--- config.mk ---
export PLATFORM = ihp-sg13g2
export DESIGN_NAME = mem_port_arbiter_flat
export DESIGN_NICKNAME = d
export VERILOG_FILES = /design/src/rtl/mem_port_arbiter_if.sv /design/src/rtl/mem_port_arbiter.sv /design/src/flat_wrapper.sv
export SDC_FILE = /design/constraint.sdc
export NUM_CORES = 1
export LEC_CHECK = 0
export ABC_AREA = 0
export BUFFER_PORTS_ARGS = -buffer_cell sg13g2_buf_2
export CORE_UTILIZATION = 34
export CTS_CLUSTER_DIAMETER = 200
export DETAILED_ROUTE_END_ITERATION = 10
export PLACE_DENSITY = 0.84
export SYNTH_ARGS = -nofsm -noshare
export SYNTH_HDL_FRONTEND = slang
export SYNTH_SLANG_ARGS = --single-unit
--- constraint.sdc ---
create_clock -name clk -period 1.5 [get_ports clk]
set_input_delay 0.3 -clock clk [delete_from_list [all_inputs] [get_ports clk]]
set_output_delay 0.3 -clock clk [all_outputs]
set_load 0.05 [all_outputs]
--- src/rtl/mem_port_arbiter_if.sv ---
// Bundle of requester, refill, stall and memory-bus signals around mem_port_arbiter.
// The master view belongs to the arbiter. The slave view belongs to the pipeline and memory side.
interface mem_port_arbiter_if #(
  parameter int LINE_WORDS = 4
);
  localparam int IDX_W = $clog2(LINE_WORDS);

  logic             if_req;
  logic [31:0]      if_addr;
  logic             if_rvalid;
  logic [IDX_W-1:0] if_word_idx;
  logic [31:0]      if_rdata;
  logic             if_done;

  logic             d_req;
  logic             d_we;
  logic [31:0]      d_addr;
  logic [31:0]      d_wdata;
  logic [31:0]      d_rdata;
  logic             d_done;

  logic             stall_if;
  logic             stall_mem;

  logic             mem_en;
  logic             mem_we;
  logic [31:0]      mem_addr;
  logic [31:0]      mem_wdata;
  logic [31:0]      mem_rdata;

  modport master (
    input  if_req, if_addr, d_req, d_we, d_addr, d_wdata, mem_rdata,
    output if_rvalid, if_word_idx, if_rdata, if_done, d_rdata, d_done,
           stall_if, stall_mem, mem_en, mem_we, mem_addr, mem_wdata
  );

  modport slave (
    output if_req, if_addr, d_req, d_we, d_addr, d_wdata, mem_rdata,
    input  if_rvalid, if_word_idx, if_rdata, if_done, d_rdata, d_done,
           stall_if, stall_mem, mem_en, mem_we, mem_addr, mem_wdata
  );
endinterface

--- src/rtl/mem_port_arbiter.sv ---
// Shares one main-memory port between I-cache line refills and single-beat data loads/stores.
// When both sides request at once, the grant alternates between them.
module mem_port_arbiter #(
  parameter int MEM_LAT    = 3,
  parameter int LINE_WORDS = 4
) (
  input  logic               clk,
  input  logic               rst_n,
  mem_port_arbiter_if.master bus
);
  localparam int IDX_W = $clog2(LINE_WORDS);
  localparam int CNT_W = $clog2(MEM_LAT + 1);

  localparam logic [2:0] IDLE    = 3'd0;
  localparam logic [2:0] I_ISSUE = 3'd1;
  localparam logic [2:0] I_DRAIN = 3'd2;
  localparam logic [2:0] D_READ  = 3'd3;
  localparam logic [2:0] D_WRITE = 3'd4;

  localparam logic GRANT_I = 1'b0;
  localparam logic GRANT_D = 1'b1;

  localparam logic [IDX_W-1:0] LAST_IDX  = IDX_W'(LINE_WORDS - 1);
  localparam logic [CNT_W-1:0] LAT_CNT   = CNT_W'(MEM_LAT);
  localparam logic [31:0]      LINE_MASK = 32'(LINE_WORDS * 4 - 1);

  logic [2:0]                    state_q, state_d;
  logic                          last_grant_q, last_grant_d;
  logic [IDX_W-1:0]              issue_idx_q, issue_idx_d;
  logic [CNT_W-1:0]              cnt_q, cnt_d;
  logic [MEM_LAT-1:0]            ret_vld_q, ret_vld_d;
  logic [MEM_LAT-1:0][IDX_W-1:0] ret_idx_q, ret_idx_d;

  logic        i_issue, d_issue, d_wr_issue;
  logic        if_done, d_done;
  logic [31:0] line_base;

  assign i_issue    = (state_q == I_ISSUE);
  assign d_issue    = ((state_q == D_READ) || (state_q == D_WRITE)) && (cnt_q == '0);
  assign d_wr_issue = (state_q == D_WRITE) && (cnt_q == '0);
  assign d_done     = ((state_q == D_READ)  && (cnt_q == LAT_CNT)) ||
                      ((state_q == D_WRITE) && (cnt_q == CNT_W'(1)));
  assign if_done    = ret_vld_q[MEM_LAT-1] && (ret_idx_q[MEM_LAT-1] == LAST_IDX);
  assign line_base  = bus.if_addr & ~LINE_MASK;

  always_comb begin
    // NOTE: each _d starts from its held value, so every path assigns it and no latch is inferred.
    state_d      = state_q;
    last_grant_d = last_grant_q;
    issue_idx_d  = issue_idx_q;
    cnt_d        = cnt_q;
    case (state_q)
      IDLE: begin
        if (bus.if_req && (!bus.d_req || (last_grant_q == GRANT_D))) begin
          state_d      = I_ISSUE;
          issue_idx_d  = '0;
          last_grant_d = GRANT_I;
        end else if (bus.d_req) begin
          state_d      = bus.d_we ? D_WRITE : D_READ;
          cnt_d        = '0;
          last_grant_d = GRANT_D;
        end
      end
      I_ISSUE: begin
        issue_idx_d = issue_idx_q + IDX_W'(1);
        if (issue_idx_q == LAST_IDX) state_d = I_DRAIN;
      end
      I_DRAIN: begin
        if (if_done) state_d = IDLE;
      end
      D_READ, D_WRITE: begin
        cnt_d = cnt_q + CNT_W'(1);
        if (d_done) begin
          cnt_d   = '0;
          state_d = IDLE;
        end
      end
      default: state_d = IDLE;
    endcase
  end

  // Each issued refill word reappears at the far end of this pipe exactly MEM_LAT cycles later.
  always_comb begin
    ret_vld_d    = '0;
    ret_idx_d    = '0;
    ret_vld_d[0] = i_issue;
    ret_idx_d[0] = issue_idx_q;
    for (int i = 1; i < MEM_LAT; i++) begin
      ret_vld_d[i] = ret_vld_q[i-1];
      ret_idx_d[i] = ret_idx_q[i-1];
    end
  end

  always_ff @(posedge clk) begin
    // NOTE: state updates use non-blocking assignments, so every flop samples pre-edge values.
    if (!rst_n) begin
      state_q      <= IDLE;
      last_grant_q <= GRANT_I;
      issue_idx_q  <= '0;
      cnt_q        <= '0;
      ret_vld_q    <= '0;
      ret_idx_q    <= '0;
    end else begin
      state_q      <= state_d;
      last_grant_q <= last_grant_d;
      issue_idx_q  <= issue_idx_d;
      cnt_q        <= cnt_d;
      ret_vld_q    <= ret_vld_d;
      ret_idx_q    <= ret_idx_d;
    end
  end

  always_comb begin
    bus.mem_addr = '0;
    if (i_issue)      bus.mem_addr = line_base | 32'({issue_idx_q, 2'b00});
    else if (d_issue) bus.mem_addr = bus.d_addr;
  end

  assign bus.mem_en      = i_issue | d_issue;
  assign bus.mem_we      = d_wr_issue;
  assign bus.mem_wdata   = d_wr_issue ? bus.d_wdata : '0;

  assign bus.if_rvalid   = ret_vld_q[MEM_LAT-1];
  assign bus.if_word_idx = ret_idx_q[MEM_LAT-1];
  assign bus.if_rdata    = ret_vld_q[MEM_LAT-1] ? bus.mem_rdata : '0;
  assign bus.if_done     = if_done;

  assign bus.d_done      = d_done;
  assign bus.d_rdata     = d_done ? bus.mem_rdata : '0;

  assign bus.stall_if    = bus.if_req & ~if_done;
  assign bus.stall_mem   = bus.d_req & ~d_done;
endmodule

--- src/flat_wrapper.sv ---
// flat-port wrapper written by rule: the top's interface ports become plain ports
module mem_port_arbiter_flat 
#(
  parameter int MEM_LAT    = 3,
  parameter int LINE_WORDS = 4
)
  (clk, rst_n, bus_if_req, bus_if_addr, bus_d_req, bus_d_we, bus_d_addr, bus_d_wdata, bus_mem_rdata, bus_if_rvalid, bus_if_word_idx, bus_if_rdata, bus_if_done, bus_d_rdata, bus_d_done, bus_stall_if, bus_stall_mem, bus_mem_en, bus_mem_we, bus_mem_addr, bus_mem_wdata);
  mem_port_arbiter_if #(.LINE_WORDS(LINE_WORDS)) bus_i ();
  input  logic clk;
  input  logic rst_n;
  input wire logic [$bits(bus_i.if_req)-1:0] bus_if_req;
  input wire logic [$bits(bus_i.if_addr)-1:0] bus_if_addr;
  input wire logic [$bits(bus_i.d_req)-1:0] bus_d_req;
  input wire logic [$bits(bus_i.d_we)-1:0] bus_d_we;
  input wire logic [$bits(bus_i.d_addr)-1:0] bus_d_addr;
  input wire logic [$bits(bus_i.d_wdata)-1:0] bus_d_wdata;
  input wire logic [$bits(bus_i.mem_rdata)-1:0] bus_mem_rdata;
  output wire logic [$bits(bus_i.if_rvalid)-1:0] bus_if_rvalid;
  output wire logic [$bits(bus_i.if_word_idx)-1:0] bus_if_word_idx;
  output wire logic [$bits(bus_i.if_rdata)-1:0] bus_if_rdata;
  output wire logic [$bits(bus_i.if_done)-1:0] bus_if_done;
  output wire logic [$bits(bus_i.d_rdata)-1:0] bus_d_rdata;
  output wire logic [$bits(bus_i.d_done)-1:0] bus_d_done;
  output wire logic [$bits(bus_i.stall_if)-1:0] bus_stall_if;
  output wire logic [$bits(bus_i.stall_mem)-1:0] bus_stall_mem;
  output wire logic [$bits(bus_i.mem_en)-1:0] bus_mem_en;
  output wire logic [$bits(bus_i.mem_we)-1:0] bus_mem_we;
  output wire logic [$bits(bus_i.mem_addr)-1:0] bus_mem_addr;
  output wire logic [$bits(bus_i.mem_wdata)-1:0] bus_mem_wdata;
  assign bus_i.if_req = bus_if_req;
  assign bus_i.if_addr = bus_if_addr;
  assign bus_i.d_req = bus_d_req;
  assign bus_i.d_we = bus_d_we;
  assign bus_i.d_addr = bus_d_addr;
  assign bus_i.d_wdata = bus_d_wdata;
  assign bus_i.mem_rdata = bus_mem_rdata;
  assign bus_if_rvalid = bus_i.if_rvalid;
  assign bus_if_word_idx = bus_i.if_word_idx;
  assign bus_if_rdata = bus_i.if_rdata;
  assign bus_if_done = bus_i.if_done;
  assign bus_d_rdata = bus_i.d_rdata;
  assign bus_d_done = bus_i.d_done;
  assign bus_stall_if = bus_i.stall_if;
  assign bus_stall_mem = bus_i.stall_mem;
  assign bus_mem_en = bus_i.mem_en;
  assign bus_mem_we = bus_i.mem_we;
  assign bus_mem_addr = bus_i.mem_addr;
  assign bus_mem_wdata = bus_i.mem_wdata;
  mem_port_arbiter #(.MEM_LAT(MEM_LAT), .LINE_WORDS(LINE_WORDS)) u_core (.clk(clk), .rst_n(rst_n), .bus(bus_i));
endmodule
# Word level (Yosys, flattened, before mapping)
# Cells that the tools add are included.
[classes] add_sub_neg=2 n_eq_ne=15 muxes=20 bitwise_logic=6 n_reduce_logical=20
[ops] cell="32-bit 2-to-1 mux" count=5
[ops] cell="32-bit by 4-bit OR with 32-bit output" count=1
[ops] cell="3-bit 2-to-1 mux" count=6
[ops] cell="3-bit one-hot mux with 4 select lines" count=1
[ops] cell="2-bit 2-to-1 mux" count=4
[ops] cell="2-bit one-hot mux with 2 select lines" count=2
[ops] cell="2-bit equality test, second input constant" count=3
[ops] cell="3-bit by 2-bit equality test with 1-bit output, second input constant" count=2
[ops] cell="1-bit logical AND" count=6
[ops] cell="2-bit by 1-bit != test with 1-bit output, second input constant" count=3
[ops] cell="2-bit != test, second input constant" count=3
[ops] cell="2-bit nonzero test" count=3
[ops] cell="2-bit by 1-bit adder with 2-bit output, second input constant" count=2
[ops] cell="2-bit AND reduction" count=2
[ops] cell="4-bit AND reduction" count=1
[ops] cell="3-bit by 1-bit equality test with 1-bit output, second input constant" count=1
[ops] cell="3-bit equality test, second input constant" count=1
[ops] cell="3-bit zero test" count=1
[ops] cell="1-bit logical OR" count=3
[ops] cell="3-bit by 2-bit != test with 1-bit output, second input constant" count=1
[ops] cell="3-bit AND reduction" count=1
[ops] cell="1-bit bitwise AND" count=2
[ops] cell="2-bit by 1-bit equality test with 1-bit output, second input constant" count=1
[ops] cell="2-bit zero test" count=1
[ops] cell="other kinds (5)" count=7
[totals] reg_bits=17 inputBits=133 output_inout_bits=137

# Depth between registers and ports, before layout
# Gate-level depths: netlist of the first run.
[depth] ltp_word=5 mapped_depth=6

# Worst setup path after synthesis of the first run
# OpenSTA, ideal clock, no wires.
[synth_timing] path_kind="register -> output" start="register u_core.state_q[0]" end="output bus_d_rdata[23]" t_arrival_ps=1200 required_time_ps=1200 setup_slack_ps=0 path_stages_with_launch=7 n_path_buf=2 path_cell_list="dfrbpq_1 buf_4 nand3b_1 or2_1 a21oi_2 buf_1 and2_1"
[synth_via] elab_chain_len=4
[synth_rtl] item="start: declaration" line_no="mem_port_arbiter.sv:27" rtl="logic [2:0] state_q, state_d;"
[synth_rtl] item="start signal: assignment" line_no="mem_port_arbiter.sv:104" rtl="state_q <= state_d;"
[synth_rtl] item="3-bit by 2-bit equality test with 1-bit output / 3-bit equality test (equally long branches)" line_no="mem_port_arbiter.sv:41, mem_port_arbiter.sv:42"
[synth_rtl] item="1-bit logical AND, on equally long branches" line_no="mem_port_arbiter.sv:41, mem_port_arbiter.sv:42"
[synth_rtl] item="1-bit logical OR (*)" line_no="mem_port_arbiter.sv:41" rtl="assign d_done = ((state_q == D_READ) && (cnt_q == LAT_CNT)) ||"
[synth_rtl] item="net bus_d_done" line_no="flat_wrapper.sv:23" rtl="output wire logic [$bits(bus_i.d_done)-1:0] bus_d_done;"
[synth_rtl] item="32-bit 2-to-1 mux (*)" line_no="mem_port_arbiter.sv:129" rtl="assign bus.d_rdata = d_done ? bus.mem_rdata : '0;"
[synth_rtl] item="end: declaration" line_no="flat_wrapper.sv:22" rtl="output wire logic [$bits(bus_i.d_rdata)-1:0] bus_d_rdata;"
# Mark *: on every way through the listed nets, which the timed path passes. The rest lies on a longest branch.

# Final worst setup path of the first run
[layout_timing] start="register u_core.state_q[1]" end="output bus_mem_addr[2]"
[layout_via] elab_chain_len=5
[layout_rtl] item="3-bit by 2-bit equality test with 1-bit output / 3-bit equality test (equally long branches)" line_no="mem_port_arbiter.sv:39" rtl="assign d_issue = ((state_q == D_READ) || (state_q == D_WRITE)) && (cnt_q == '0);"
[layout_rtl] item="1-bit logical OR" line_no="mem_port_arbiter.sv:39"
[layout_rtl] item="1-bit logical AND" line_no="mem_port_arbiter.sv:39"
[layout_rtl] item="32-bit 2-to-1 mux" line_no="mem_port_arbiter.sv:116" rtl="else if (d_issue) bus.mem_addr = bus.d_addr;"
[layout_rtl] item="32-bit 2-to-1 mux (*)" line_no="mem_port_arbiter.sv:115" rtl="if (i_issue) bus.mem_addr = line_base | 32'({issue_idx_q, 2'b00});"
[layout_rtl] item="end: declaration" line_no="flat_wrapper.sv:28" rtl="output wire logic [$bits(bus_i.mem_addr)-1:0] bus_mem_addr;"
# Mark *: on every way between the ends. The rest lies on a longest branch, timed or not.

==> flow_summary.html, run 1 <==
<table>
<tr><th>Metric</th><th>Value</th></tr>
<tr><th colspan="2">STA</th></tr>
<tr><td>Unrepaired setup endpoints after global routing</td><td>true</td></tr>
<tr><td>Total count of max-transition violations in the final report</td><td>0</td></tr>
<tr><td>Setup Viol. Count Final</td><td>43</td></tr>
<tr><td>Final critical delay including setup and external delays</td><td>1.54 ns</td></tr>
<tr><td>Setup tns final</td><td>-0.501 ns</td></tr>
<tr><td>Tightest slew margin relative to the limit</td><td>0.904</td></tr>
<tr><td>Number of max-fanout violations in the final report</td><td>0</td></tr>
<tr><td>Final period utilization</td><td>1.02</td></tr>
<tr><td>Slew at the pin closest to its max-slew limit</td><td>0.241 ns</td></tr>
<tr><td>Clock Skew</td><td>0.00745 ns</td></tr>
<tr><td>Final hold violation count</td><td>0</td></tr>
<tr><td>Highest clock rate</td><td>0.651 GHz</td></tr>
<tr><td>Slack of the critical path</td><td>-0.0357 ns</td></tr>
<tr><th colspan="2">Worst setup path</th></tr>
<tr><td>Worst-case reg-to-reg path depth</td><td>7</td></tr>
<tr><td>Category of the worst setup path capture point</td><td>output port</td></tr>
<tr><td>Critical path peak fanout</td><td>6</td></tr>
<tr><td>Startpoint type of the worst setup path</td><td>flop</td></tr>
<tr><td>Worst R2R Setup Slack</td><td>0.26 ns</td></tr>
<tr><td>Source of the worst register-to-register timing path</td><td>u_core.state_q[1]</td></tr>
<tr><td>Reg-to-Reg End</td><td>u_core.state_q[0]</td></tr>
<tr><td>CP Data Required Time</td><td>1.20 ns</td></tr>
<tr><td>Data arrival time of the critical path</td><td>1.24 ns</td></tr>
<tr><td>Critical path class</td><td>flop to output port</td></tr>
<tr><th colspan="2">Floorplanning</th></tr>
<tr><td>Overall die height</td><td>129 µm</td></tr>
<tr><td>Number of well taps</td><td>0</td></tr>
<tr><td>Die W</td><td>129 µm</td></tr>
<tr><td>Placeable Area</td><td>8530 µm²</td></tr>
<tr><td>Placement Rows</td><td>24</td></tr>
<tr><td>Initial cell density of the core</td><td>0.355</td></tr>
<tr><td>Total die area</td><td>16800 µm²</td></tr>
<tr><td>Count of boundary I/O pins</td><td>270</td></tr>
<tr><th colspan="2">GRT</th></tr>
<tr><td>Congestion Overflow GR</td><td>0</td></tr>
<tr><td>Global Route Usage Sum</td><td>0.119</td></tr>
<tr><td>Number of antenna violations at the first check in global routing</td><td>0</td></tr>
<tr><td>Via count of the first global-routing pass</td><td>2740</td></tr>
<tr><td>Wire length of the first global-routing pass</td><td>21400 µm</td></tr>
<tr><td>Largest net degree at the start of global routing</td><td>9</td></tr>
<tr><th colspan="2">Synth</th></tr>
<tr><td>Mapped Area</td><td>3030 µm²</td></tr>
<tr><td>Post-synth cell types</td><td>23</td></tr>
<tr><td>Yosys warning count</td><td>1</td></tr>
<tr><td>Flip-flop and latch count after synthesis</td><td>17</td></tr>
<tr><td>Post-synthesis cell count</td><td>263</td></tr>
<tr><td>Post-synthesis area per instance</td><td>11.5 µm²</td></tr>
<tr><td>Sequential share of the synthesized area</td><td>0.275</td></tr>
<tr><th colspan="2">Clock tree</th></tr>
<tr><td>CTS H-tree lvls</td><td>2</td></tr>
<tr><td>Clock network latency to the later pin of the worst-skew pair</td><td>0.19 ns</td></tr>
<tr><td>Count of clock tree sinks</td><td>17</td></tr>
<tr><td>CTS Buf Count</td><td>5</td></tr>
<tr><td>Clock transition at the registers of the reported paths</td><td>0.04 ns</td></tr>
<tr><td>Root Buffer</td><td>sg13g2_buf_4</td></tr>
<tr><td>CTS tree</td><td>done</td></tr>
<tr><td>Number of buffers added to fix hold violations after cts</td><td>0</td></tr>
<tr><td>CTS Buffer Depth</td><td>2</td></tr>
<tr><th colspan="2">Detailed routing</th></tr>
<tr><td>DRC</td><td>0</td></tr>
<tr><td>Via/cell ratio</td><td>5.55</td></tr>
<tr><td>TritonRoute pass-1 iters</td><td>5</td></tr>
<tr><td>Count of vias placed by the detailed router</td><td>3201</td></tr>
<tr><td>Total wirelength of the detailed-routed design</td><td>19200 µm</td></tr>
<tr><td>Routed wire length per instance</td><td>33.4 µm</td></tr>
<tr><td>DR iter-0 viols</td><td>276</td></tr>
<tr><td>DRT antenna net count</td><td>0</td></tr>
<tr><th colspan="2">Finish</th></tr>
<tr><td>Area added between synthesis and finish</td><td>148%</td></tr>
<tr><td># nets final</td><td>709</td></tr>
<tr><td>Final cell utilization of the core</td><td>0.880</td></tr>
<tr><td>Non-filler cells, final</td><td>577</td></tr>
<tr><td>Diode insertion count for antenna repair</td><td>0</td></tr>
<tr><td>Share of cells above drive strength 1</td><td>0.558</td></tr>
<tr><th colspan="2">Power</th></tr>
<tr><td>Static Leak</td><td>191 nW</td></tr>
<tr><td>Power density over cell area</td><td>578 nW/µm²</td></tr>
<tr><td>Switching share of total power</td><td>0.432</td></tr>
<tr><td>Total power of the final layout</td><td>0.00434 W</td></tr>
<tr><td>Power share of the combinational group</td><td>0.765</td></tr>
<tr><td>Switch Pwr</td><td>0.00188 W</td></tr>
<tr><td>Register share of total power</td><td>0.179</td></tr>
<tr><td>Cell Int Power</td><td>0.00246 W</td></tr>
<tr><td>Share of total power in the clock network</td><td>0.056</td></tr>
<tr><td>Largest vdd supply drop</td><td>5.88 mV</td></tr>
<tr><th colspan="2">Status</th></tr>
<tr><td>Violated checks</td><td>setup timing</td></tr>
<tr><td>Outcome</td><td>complete, but fails checks</td></tr>
<tr><th colspan="2">Worst hold path</th></tr>
<tr><td>Worst hold path startpoint</td><td>u_core.ret_idx_d[2]</td></tr>
<tr><td>Worst Hold Class</td><td>flop to flop</td></tr>
<tr><td>Worst hold endpoint</td><td>u_core.ret_idx_d[4]</td></tr>
<tr><td>Hold Crit Depth</td><td>1</td></tr>
<tr><th colspan="2">Run</th></tr>
<tr><td>Count of maximum capacitance violations</td><td>0</td></tr>
<tr><th colspan="2">Placed design</th></tr>
<tr><td>Dpl hpwl</td><td>12800 µm</td></tr>
<tr><td>Number of input and output port buffers inserted</td><td>265</td></tr>
<tr><td>Count of placed standard cells including taps</td><td>561</td></tr>
<tr><td>RD Place Congestion</td><td>0.618</td></tr>
</table>
-- power groups by stage --
stage | combinational, W | clock (W) | sequential [W]
4_1_cts | 0.00272 | 0.000242 | 0.000766
2_1_floorplan | 0.00146 | 0 | 0.000769
5_1_grt | 0.00344 | 0.000268 | 0.000782
3_5_place_dp | 0.00221 | 0 | 0.000771
6_report | 0.00332 | 0.000244 | 0.000775
3_3_place_gp | 0.00217 | 0 | 0.000767
-- synth_stat cells --
cell type / number / area share
sg13g2_nor3_1: 5 / 0.015
sg13g2_o21ai_1: 3 / 0.0090
sg13g2_nor2b_1: 3 / 0.0090
sg13g2_a21oi_1: 8 / 0.024
sg13g2_inv_1: 36 / 0.065
sg13g2_nor3_2: 1 / 0.0054
sg13g2_a22oi_1: 30 / 0.11
sg13g2_nand2b_1: 3 / 0.0090
sg13g2_tiehi: 1 / 0.0024
sg13g2_nor2_1: 10 / 0.024
sg13g2_a221oi_1: 2 / 0.0096
sg13g2_or2_1: 2 / 0.0060
sg13g2_nand3b_1: 1 / 0.0042
sg13g2_dfrbpq_1: 17 / 0.27
sg13g2_and3_1: 3 / 0.013
sg13g2_buf_1: 18 / 0.043
sg13g2_buf_4: 1 / 0.0048
sg13g2_nand2_1: 2 / 0.0048
sg13g2_or3_1: 2 / 0.0084
sg13g2_and2_1: 109 / 0.33
sg13g2_a21oi_2: 1 / 0.0048
sg13g2_nor4_2: 1 / 0.0072
sg13g2_mux2_1: 4 / 0.024
-- how the worst max path moves through the flow --
stage / startpoint / endpoint / slack (ns) / depth (start not counted)
final: u_core.state_q[1] / bus_mem_addr[2] / -0.04 / 8
after global routing: u_core.state_q[1] / bus_mem_addr[15] / -0.12 / 8
after CTS: u_core.state_q[1] / bus_mem_addr[6] / -0.02 / 8
after detailed placement: u_core.state_q[1] / bus_mem_addr[17] / 0.09 / 7
after global placement: u_core.state_q[1] / bus_mem_addr[6] / 0.13 / 7
after floorplan: u_core.state_q[1] / bus_mem_wdata[10] / 0.1 / 4
-- sequential cells by signal (all words and copies together), names as in the netlist --
name	flops
u_core.last_grant_q	1
u_core.issue_idx_q	2
u_core.cnt_q	2
u_core.bus.if_word_idx	2
u_core.state_q	3
u_core.ret_idx_d	4
u_core.ret_vld_q	3
-- logic make-up after synthesis --
group / count (synthesis) / synth area share
compound gates: 44 / 0.155
buf+inv: 55 / 0.113
flops: 17 / 0.275
mux: 4 / 0.0239
other cells: 1 / 0.00239
simple gates: 142 / 0.432
-- what timing repair did --
item	in CTS	in global routing
setup endpoints to repair	90	96
resized for setup	96	141
setup buffers	5	3
pin swaps	3	52
-- worst max-delay path: stages (launching register included) --
cell and delay [ns]:
sg13g2_dfrbpq_2 0.20, sg13g2_nand2b_2 0.13, sg13g2_mux2_1 0.15, sg13g2_nor3_2 0.11
sg13g2_buf_8 0.12, sg13g2_buf_2 0.09, sg13g2_a22oi_1 0.06, sg13g2_inv_1 0.07
sg13g2_buf_8 0.10
-- cells in the final DEF, fill, tap and decap left out, drive strengths merged, types with 4 or more instances in the layout --
| master | count |
|---|---|
| a21oi | 9 |
| a22oi | 30 |
| and2 | 109 |
| buf | 314 |
| dfrbpq | 17 |
| inv | 39 |
| mux2 | 4 |
| nor2 | 10 |
| nor3 | 6 |
| tiehi | 17 |
-- layout make-up --
type,instances,area (µm²)
Sequential cell,17,840
Inverter,36,212
Tie cell,17,123
Clock inverter,3,16.3
Timing Repair Buffer,309,4380
Clock buffer,5,72.6
Multi-Input combinational cell,190,1870
Fill cell,244,1020
-- per-layer routing --
| metal | vias up | GRT usage | wire (µm) |
|---|---|---|---|
| Metal3 | 185 | 0.183 | 8800 |
| Metal1 | 1459 | - | - |
| Metal4 | 0 | 0.00172 | 1250 |
| Metal2 | 1557 | 0.307 | 9190 |
| Metal5 | - | 0 | 0 |
-- per-stage QoR --
step	hold WS, ns	area, µm²	setup WS [ns]
6_report	0.261	7510	-0.0357
5_1_grt	0.270	7510	-0.120
4_1_cts	0.262	6510	-0.0179
3_5_place_dp	0.249	5750	0.0883
3_3_place_gp	0.246	5750	0.129
2_1_floorplan	0.244	3150	0.0959
(Power assumes the default switching activity.)
==> run 2: changes to the inputs <==
- CORE_ASPECT_RATIO: default -> 1.1
==> flow_summary.html, run 2 (synthesis gave the netlist of run 1 again) <==
<table>
<tr><th>Metric</th><th>Value</th></tr>
<tr><th colspan="2">Clock tree</th></tr>
<tr><td>CTS H-tree lvls</td><td>2 (unchanged)</td></tr>
<tr><td>Clock transition at the registers of the reported paths</td><td>0.04 ns (about the same)</td></tr>
<tr><td>CTS Buf Count</td><td>5 (unchanged)</td></tr>
<tr><td>Root Buffer</td><td>sg13g2_buf_4</td></tr>
<tr><td>CTS Buffer Depth</td><td>2 (unchanged)</td></tr>
<tr><td>Clock network latency to the later pin of the worst-skew pair</td><td>0.19 ns (about the same)</td></tr>
<tr><td>Count of clock tree sinks</td><td>17 (unchanged)</td></tr>
<tr><td>CTS tree</td><td>done</td></tr>
<tr><th colspan="2">GRT</th></tr>
<tr><td>Largest net degree at the start of global routing</td><td>9 (unchanged)</td></tr>
<tr><td>Via count of the first global-routing pass</td><td>2883 (+5.2%)</td></tr>
<tr><td>Wire length of the first global-routing pass</td><td>24900 µm (+16%)</td></tr>
<tr><td>Congestion Overflow GR</td><td>0 (unchanged)</td></tr>
<tr><td>Global Route Usage Sum</td><td>0.140 (+0.0204)</td></tr>
<tr><td>Number of antenna violations at the first check in global routing</td><td>0 (unchanged)</td></tr>
<tr><th colspan="2">STA</th></tr>
<tr><td>Smallest hold slack</td><td>0.256 ns (-0.00460 ns)</td></tr>
<tr><td>Tightest slew margin relative to the limit</td><td>0.872 (-0.0322)</td></tr>
<tr><td>Setup tns final</td><td>-5.01 ns (-4.51 ns)</td></tr>
<tr><td>Setup Viol. Count Final</td><td>81 (+88%)</td></tr>
<tr><td>Total count of max-transition violations in the final report</td><td>0 (unchanged)</td></tr>
<tr><td>Slew at the pin closest to its max-slew limit</td><td>0.322 ns (+0.0807 ns)</td></tr>
<tr><td>Final critical delay including setup and external delays</td><td>1.62 ns (+0.0878 ns)</td></tr>
<tr><td>Slack of the critical path</td><td>-0.124 ns (-0.0878 ns)</td></tr>
<tr><td>Highest clock rate</td><td>0.616 GHz (-5.4%)</td></tr>
<tr><td>Clock Skew</td><td>0.00699 ns (-0.000459 ns)</td></tr>
<tr><td>Final hold violation count</td><td>0 (unchanged)</td></tr>
<tr><td>Unrepaired setup endpoints after global routing</td><td>true</td></tr>
<tr><td>Final period utilization</td><td>1.08 (+0.0585)</td></tr>
<tr><td>Number of max-fanout violations in the final report</td><td>0 (unchanged)</td></tr>
<tr><th colspan="2">Detailed routing</th></tr>
<tr><td>DRC</td><td>0 (unchanged)</td></tr>
<tr><td>DRT antenna net count</td><td>0 (unchanged)</td></tr>
<tr><td>DR iter-0 viols</td><td>353 (+28%)</td></tr>
<tr><td>Routed wire length per instance</td><td>36.3 µm (+8.8%)</td></tr>
<tr><td>Count of vias placed by the detailed router</td><td>3368 (+5.2%)</td></tr>
<tr><td>TritonRoute pass-1 iters</td><td>5 (unchanged)</td></tr>
<tr><td>Via/cell ratio</td><td>5.75 (+3.6%)</td></tr>
<tr><td>Total wirelength of the detailed-routed design</td><td>21300 µm (+10%)</td></tr>
<tr><th colspan="2">Floorplanning</th></tr>
<tr><td>Total die area</td><td>16800 µm² (about the same)</td></tr>
<tr><td>Number of well taps</td><td>0 (unchanged)</td></tr>
<tr><td>Initial cell density of the core</td><td>0.357 (+0.00220)</td></tr>
<tr><td>Die W</td><td>125 µm (-3.4%)</td></tr>
<tr><td>Count of boundary I/O pins</td><td>270 (unchanged)</td></tr>
<tr><td>Placeable Area</td><td>8480 µm² (-0.62%)</td></tr>
<tr><td>Placement Rows</td><td>25 (+4.2%)</td></tr>
<tr><td>Overall die height</td><td>134 µm (+3.6%)</td></tr>
<tr><th colspan="2">Power</th></tr>
<tr><td>Register share of total power</td><td>0.178 (about the same)</td></tr>
<tr><td>Switching share of total power</td><td>0.439 (+0.00709)</td></tr>
<tr><td>Power density over cell area</td><td>568 nW/µm² (-1.7%)</td></tr>
<tr><td>Static Leak</td><td>187 nW (-2.4%)</td></tr>
<tr><td>Switch Pwr</td><td>0.00194 W (+3.3%)</td></tr>
<tr><td>Cell Int Power</td><td>0.00247 W (+0.38%)</td></tr>
<tr><td>Share of total power in the clock network</td><td>0.055 (about the same)</td></tr>
<tr><td>Largest vdd supply drop</td><td>17.3 mV (+190%)</td></tr>
<tr><td>Power share of the combinational group</td><td>0.767 (+0.002)</td></tr>
<tr><th colspan="2">Placed design</th></tr>
<tr><td>Placement Setup Slack</td><td>0.0160 ns (-0.0723 ns)</td></tr>
<tr><td>Number of input and output port buffers inserted</td><td>265 (unchanged)</td></tr>
<tr><td>RD Place Congestion</td><td>0.631 (+2.2%)</td></tr>
<tr><td>Count of placed standard cells including taps</td><td>563 (+0.36%)</td></tr>
<tr><td>Dpl hpwl</td><td>12900 µm (+1.1%)</td></tr>
<tr><th colspan="2">Finish</th></tr>
<tr><td># nets final</td><td>718 (+1.3%)</td></tr>
<tr><td>Flip-flop count of the largest register, all copies and words added</td><td>4 (unchanged)</td></tr>
<tr><td>Diode insertion count for antenna repair</td><td>0 (unchanged)</td></tr>
<tr><td>Non-filler cells, final</td><td>586 (+1.6%)</td></tr>
<tr><td>Fillcell total</td><td>193 (-21%)</td></tr>
<tr><td>Area added between synthesis and finish</td><td>156%</td></tr>
<tr><td>Most common cell after layout, fill and taps aside</td><td>sg13g2_buf_2</td></tr>
<tr><td>Most used cells in the layout excluding fill and tap cells</td><td>sg13g2_buf_2 (182), sg13g2_buf_8 (112), sg13g2_and2_1 (96)</td></tr>
<tr><td>Share of cells above drive strength 1</td><td>0.563 (+0.00508)</td></tr>
<tr><th colspan="2">Worst setup path</th></tr>
<tr><td>Data arrival time of the critical path</td><td>1.32 ns (+0.08 ns)</td></tr>
<tr><td>Category of the worst setup path capture point</td><td>output port</td></tr>
<tr><td>Critical path class</td><td>flop to output port</td></tr>
<tr><td>CP Data Required Time</td><td>1.20 ns (about the same)</td></tr>
<tr><td>Critical path peak fanout</td><td>8 (+2)</td></tr>
<tr><td>Startpoint type of the worst setup path</td><td>flop</td></tr>
<tr><th colspan="2">Worst hold path</th></tr>
<tr><td>Worst Hold Class</td><td>flop to flop</td></tr>
<tr><th colspan="2">Status</th></tr>
<tr><td>Violated checks</td><td>setup timing</td></tr>
<tr><td>Outcome</td><td>complete, but fails checks</td></tr>
<tr><th colspan="2">Run</th></tr>
<tr><td>Count of maximum capacitance violations</td><td>0 (unchanged)</td></tr>
</table>
[run 2: changes by cell type in the layout (fill, tap and decap cells not counted), sizes merged]
cell / delta
buf: +9
[run 2: final cells by class]
cell class,count,area (µm²),share of cell area
timing repair buffer,318,4630,0.596
multi-input combinational,190,1880,0.242
sequential,17,838,0.108
inverter,36,207,0.0266
tie,17,123,0.0159
clock buffer,5,72.6,0.00935
clock inverter,3,16.3,0.00210
[run 2: stage by stage]
stage                     area [µm²]   util  power, W
final                           7760  0.915   0.00441
after detailed placement        5720  0.674   0.00293
after global routing            7760  0.915   0.00454
after floorplan                 3150      -   0.00222
after CTS                       7040  0.830   0.00387
after global placement          5720  0.674   0.00288
[run 2: worst max-delay path: stages (launching register included)]
cell and delay (ns):
sg13g2_dfrbpq_2 0.21, sg13g2_nand2b_1 0.14, sg13g2_mux2_1 0.17, sg13g2_nor3_2 0.09
sg13g2_buf_2 0.11, sg13g2_buf_8 0.08, sg13g2_buf_16 0.07, sg13g2_a22oi_1 0.07
sg13g2_inv_1 0.08, sg13g2_buf_8 0.10
[run 2: power groups by stage]
| stage | combinational [W] | sequential [W] | clock (W) |
|---|---|---|---|
| 2_1_floorplan | 0.00146 | 0.000769 | 0 |
| 3_3_place_gp | 0.00210 | 0.000779 | 0 |
| 3_5_place_dp | 0.00215 | 0.000783 | 0 |
| 4_1_cts | 0.00285 | 0.000779 | 0.000240 |
| 5_1_grt | 0.00349 | 0.000792 | 0.000259 |
| 6_report | 0.00339 | 0.000784 | 0.000242 |
[run 2: final timing paths]
| check | start | to | slack [ns] | cells past startpoint |
|---|---|---|---|---|
| setup / recovery | u_core.state_q[2] | bus_mem_addr[28] | -0.12 | 9 |
| hold / removal | u_core.ret_idx_d[2] | u_core.ret_idx_d[4] | 0.26 | 1 |
| setup reg to reg | u_core.state_q[1] | u_core.state_q[0] | 0.10 | 7 |
| hold reg to reg | u_core.ret_idx_d[2] | u_core.ret_idx_d[4] | 0.26 | 1 |
[run 2: timing repair]
item,in CTS,in global routing
pin swaps,46,33
resized for setup,166,102
endpoints found under the setup margin,97,99
hold endpoints to repair,0,0
setup buffers,10,7
hold buffers,0,0
[run 2: metal layers]
metal / wire (µm) / GRT usage / vias up
Metal5: 27 / 0 / -
Metal4: 1640 / 0.00604 / 4
Metal3: 9520 / 0.218 / 241
Metal2: 10100 / 0.353 / 1640
Metal1: - / - / 1483
==> run 3: changes to the inputs <==
- BUFFER_PORTS_ARGS: -buffer_cell sg13g2_buf_2 -> -buffer_cell sg13g2_buf_4
- CORE_MARGIN: default -> 25
==> flow_summary.html, run 3 <==
<table>
<tr><th>Metric</th><th>Value</th></tr>
<tr><th colspan="2">Clock tree</th></tr>
<tr><td>Number of buffers added to fix hold violations after cts</td><td>0 (unchanged)</td></tr>
<tr><td>CTS Buf Count</td><td>5 (unchanged)</td></tr>
<tr><td>Count of clock tree sinks</td><td>17 (unchanged)</td></tr>
<tr><td>Root Buffer</td><td>sg13g2_buf_4</td></tr>
<tr><td>CTS Buffer Depth</td><td>2 (unchanged)</td></tr>
<tr><td>CTS H-tree lvls</td><td>2 (unchanged)</td></tr>
<tr><th colspan="2">Synth</th></tr>
<tr><td>Most used DFF post-synth</td><td>sg13g2_dfrbpq_1</td></tr>
<tr><td>Yosys warning count</td><td>1 (unchanged)</td></tr>
<tr><td>Post-synth top area share</td><td>0.326 (unchanged)</td></tr>
<tr><td>Post-synthesis cell count</td><td>263 (unchanged)</td></tr>
<tr><td>Sequential share of the synthesized area</td><td>0.275 (unchanged)</td></tr>
<tr><td>Synth cell count leaders</td><td>sg13g2_and2_1 (109), sg13g2_inv_1 (36), sg13g2_a22oi_1 (30)</td></tr>
<tr><td>Most frequent cell after synthesis</td><td>sg13g2_and2_1</td></tr>
<tr><td>Leading cell types by total area after synthesis</td><td>sg13g2_and2_1 (33%), sg13g2_dfrbpq_1 (27%), sg13g2_a22oi_1 (11%), sg13g2_inv_1 (6.5%), sg13g2_buf_1 (4.3%)</td></tr>
<tr><td>Flip-flop and latch count after synthesis</td><td>17 (unchanged)</td></tr>
<tr><td>Mapped Area</td><td>3030 µm² (unchanged)</td></tr>
<tr><td>Cell accounting for the most synthesized area</td><td>sg13g2_and2_1</td></tr>
<tr><td>Post-synthesis area per instance</td><td>11.5 µm² (unchanged)</td></tr>
<tr><td>Post-synth cell types</td><td>23 (unchanged)</td></tr>
<tr><th colspan="2">STA</th></tr>
<tr><td>Kind of the worst endpoint</td><td>primary output</td></tr>
<tr><td>Worst setup endpoint GRT</td><td>bus_d_rdata[28]</td></tr>
<tr><th colspan="2">Floorplanning</th></tr>
<tr><td>Count of boundary I/O pins</td><td>270 (unchanged)</td></tr>
<tr><td>Placement Rows</td><td>25 (unchanged)</td></tr>
<tr><td>Overall die height</td><td>149 µm (+11%)</td></tr>
<tr><td>Initial cell density of the core</td><td>0.359 (+0.00192)</td></tr>
<tr><td>Die W</td><td>140 µm (+12%)</td></tr>
<tr><th colspan="2">Status</th></tr>
<tr><td>Stopped at</td><td>5_1_grt</td></tr>
<tr><td>Outcome</td><td>stopped before the end</td></tr>
<tr><td>First logged error message</td><td>[ERROR DPL-0038] Utilization greater than 100%, impossible to legalize</td></tr>
<tr><th colspan="2">Placed design</th></tr>
<tr><td>Dpl hpwl</td><td>16600 µm (+29%)</td></tr>
<tr><td>Number of input and output port buffers inserted</td><td>265 (unchanged)</td></tr>
<tr><td>Post-placement cell area</td><td>7180 µm² (+26%)</td></tr>
<tr><td>RD Place Congestion</td><td>0.686 (+8.7%)</td></tr>
<tr><td>Placement Setup Slack</td><td>0.0206 ns (+0.00465 ns)</td></tr>
<tr><th colspan="2">GRT</th></tr>
<tr><td>Largest net degree at the start of global routing</td><td>9</td></tr>
</table>
run 3: cell counts after synthesis:
No cell type changed its count.
run 3: through the flow:
stage / instances / hold WS (ns) / setup TNS (ns)
CTS: 577 / 0.265 / -0.698
detailed placement: 556 / 0.254 / 0
global placement: 556 / 0.249 / 0
floorplan: 279 / 0.244 / 0
run 3: timing repair:
action                                  in CTS
pin swaps                                   36
resized for setup                           50
endpoints found under the setup margin      72
setup buffers                               13
run 3: cells by family after synthesis:
group,Yosys count,synth area share
and+or+nand+nor,142,0.432
AOI/OAI and AO/OA,44,0.155
muxes,4,0.0239
buffers and inverters,55,0.113
other,1,0.00239
DFF,17,0.275
==> run 4: changes to the inputs <==
- CORE_ASPECT_RATIO: 1.1 -> default
- CTS_CLUSTER_DIAMETER: 200 -> default
- PLACE_DENSITY: 0.84 -> default
- PLACE_DENSITY_LB_ADDON: default -> 0.15
==> flow_summary.html, run 4 <==
<table>
<tr><th>Metric</th><th>Value</th></tr>
<tr><th colspan="2">Clock tree</th></tr>
<tr><td>CTS H-tree lvls</td><td>2 (unchanged)</td></tr>
<tr><td>CTS Buffer Depth</td><td>2 (unchanged)</td></tr>
<tr><td>CTS Buf Count</td><td>5 (unchanged)</td></tr>
<tr><td>Root Buffer</td><td>sg13g2_buf_4</td></tr>
<tr><td>Count of clock tree sinks</td><td>17 (unchanged)</td></tr>
<tr><th colspan="2">Floorplanning</th></tr>
<tr><td>Initial cell density of the core</td><td>0.357 (-0.00230)</td></tr>
<tr><td>Overall die height</td><td>144 µm (-3.1%)</td></tr>
<tr><td>Count of boundary I/O pins</td><td>270 (unchanged)</td></tr>
<tr><td>Die W</td><td>144 µm (+3.1%)</td></tr>
<tr><td>Placement Rows</td><td>24 (-4.0%)</td></tr>
<tr><th colspan="2">Synth</th></tr>
<tr><td>Post-synth top area share</td><td>0.326 (unchanged)</td></tr>
<tr><td>Synth cell count leaders</td><td>sg13g2_and2_1 (109), sg13g2_inv_1 (36), sg13g2_a22oi_1 (30)</td></tr>
<tr><td>Yosys warning count</td><td>1 (unchanged)</td></tr>
<tr><td>Most used DFF post-synth</td><td>sg13g2_dfrbpq_1</td></tr>
<tr><td>Most frequent cell after synthesis</td><td>sg13g2_and2_1</td></tr>
<tr><td>Cell accounting for the most synthesized area</td><td>sg13g2_and2_1</td></tr>
<tr><td>Sequential share of the synthesized area</td><td>0.275 (unchanged)</td></tr>
<tr><td>Mapped Area</td><td>3030 µm² (unchanged)</td></tr>
<tr><td>Leading cell types by total area after synthesis</td><td>sg13g2_and2_1 (33%), sg13g2_dfrbpq_1 (27%), sg13g2_a22oi_1 (11%), sg13g2_inv_1 (6.5%), sg13g2_buf_1 (4.3%)</td></tr>
<tr><td>Post-synthesis area per instance</td><td>11.5 µm² (unchanged)</td></tr>
<tr><td>Post-synth cell types</td><td>23 (unchanged)</td></tr>
<tr><td>Post-synthesis cell count</td><td>263 (unchanged)</td></tr>
<tr><td>Flip-flop and latch count after synthesis</td><td>17 (unchanged)</td></tr>
<tr><th colspan="2">Status</th></tr>
<tr><td>Stopped at</td><td>5_1_grt</td></tr>
<tr><td>Outcome</td><td>stopped before the end</td></tr>
<tr><td>First logged error message</td><td>[ERROR DPL-0038] Utilization greater than 100%, impossible to legalize</td></tr>
<tr><th colspan="2">Placed design</th></tr>
<tr><td>Number of input and output port buffers inserted</td><td>265 (unchanged)</td></tr>
<tr><td>Dpl hpwl</td><td>17000 µm (+2.5%)</td></tr>
<tr><td>RD Place Congestion</td><td>0.647 (-5.6%)</td></tr>
<tr><th colspan="2">STA</th></tr>
<tr><td>Kind of the worst endpoint</td><td>primary output</td></tr>
<tr><td>Worst setup endpoint GRT</td><td>bus_mem_addr[12]</td></tr>
<tr><th colspan="2">GRT</th></tr>
<tr><td>Largest net degree at the start of global routing</td><td>9</td></tr>
</table>
## run 4: repair_timing
| action | in CTS |
|---|---|
| cloned | 0 |
| pin swaps | 8 |
| setup buffers | 11 |
| hold buffers | 0 |
| gates resized for setup | 51 |
| setup endpoints to repair | 95 |
| endpoints found under the hold margin | 0 |
## run 4: per-stage QoR
step                       util  area (µm²)  setup slack [ns]  instances  TNS, ns
after floorplan               -        3150            0.0959        279        0
after global placement    0.839        7130            0.0617        557        0
after detailed placement  0.839        7130            0.0387        557        0
after CTS                 0.908        7710           -0.0414        576    -1.05
## run 4: logic make-up after synthesis
| family | count (synthesis) | share of synthesized area |
|---|---|---|
| compound gates | 44 | 0.155 |
| buf+inv | 55 | 0.113 |
| flops | 17 | 0.275 |
| mux | 4 | 0.0239 |
| other cells | 1 | 0.00239 |
| simple gates | 142 | 0.432 |
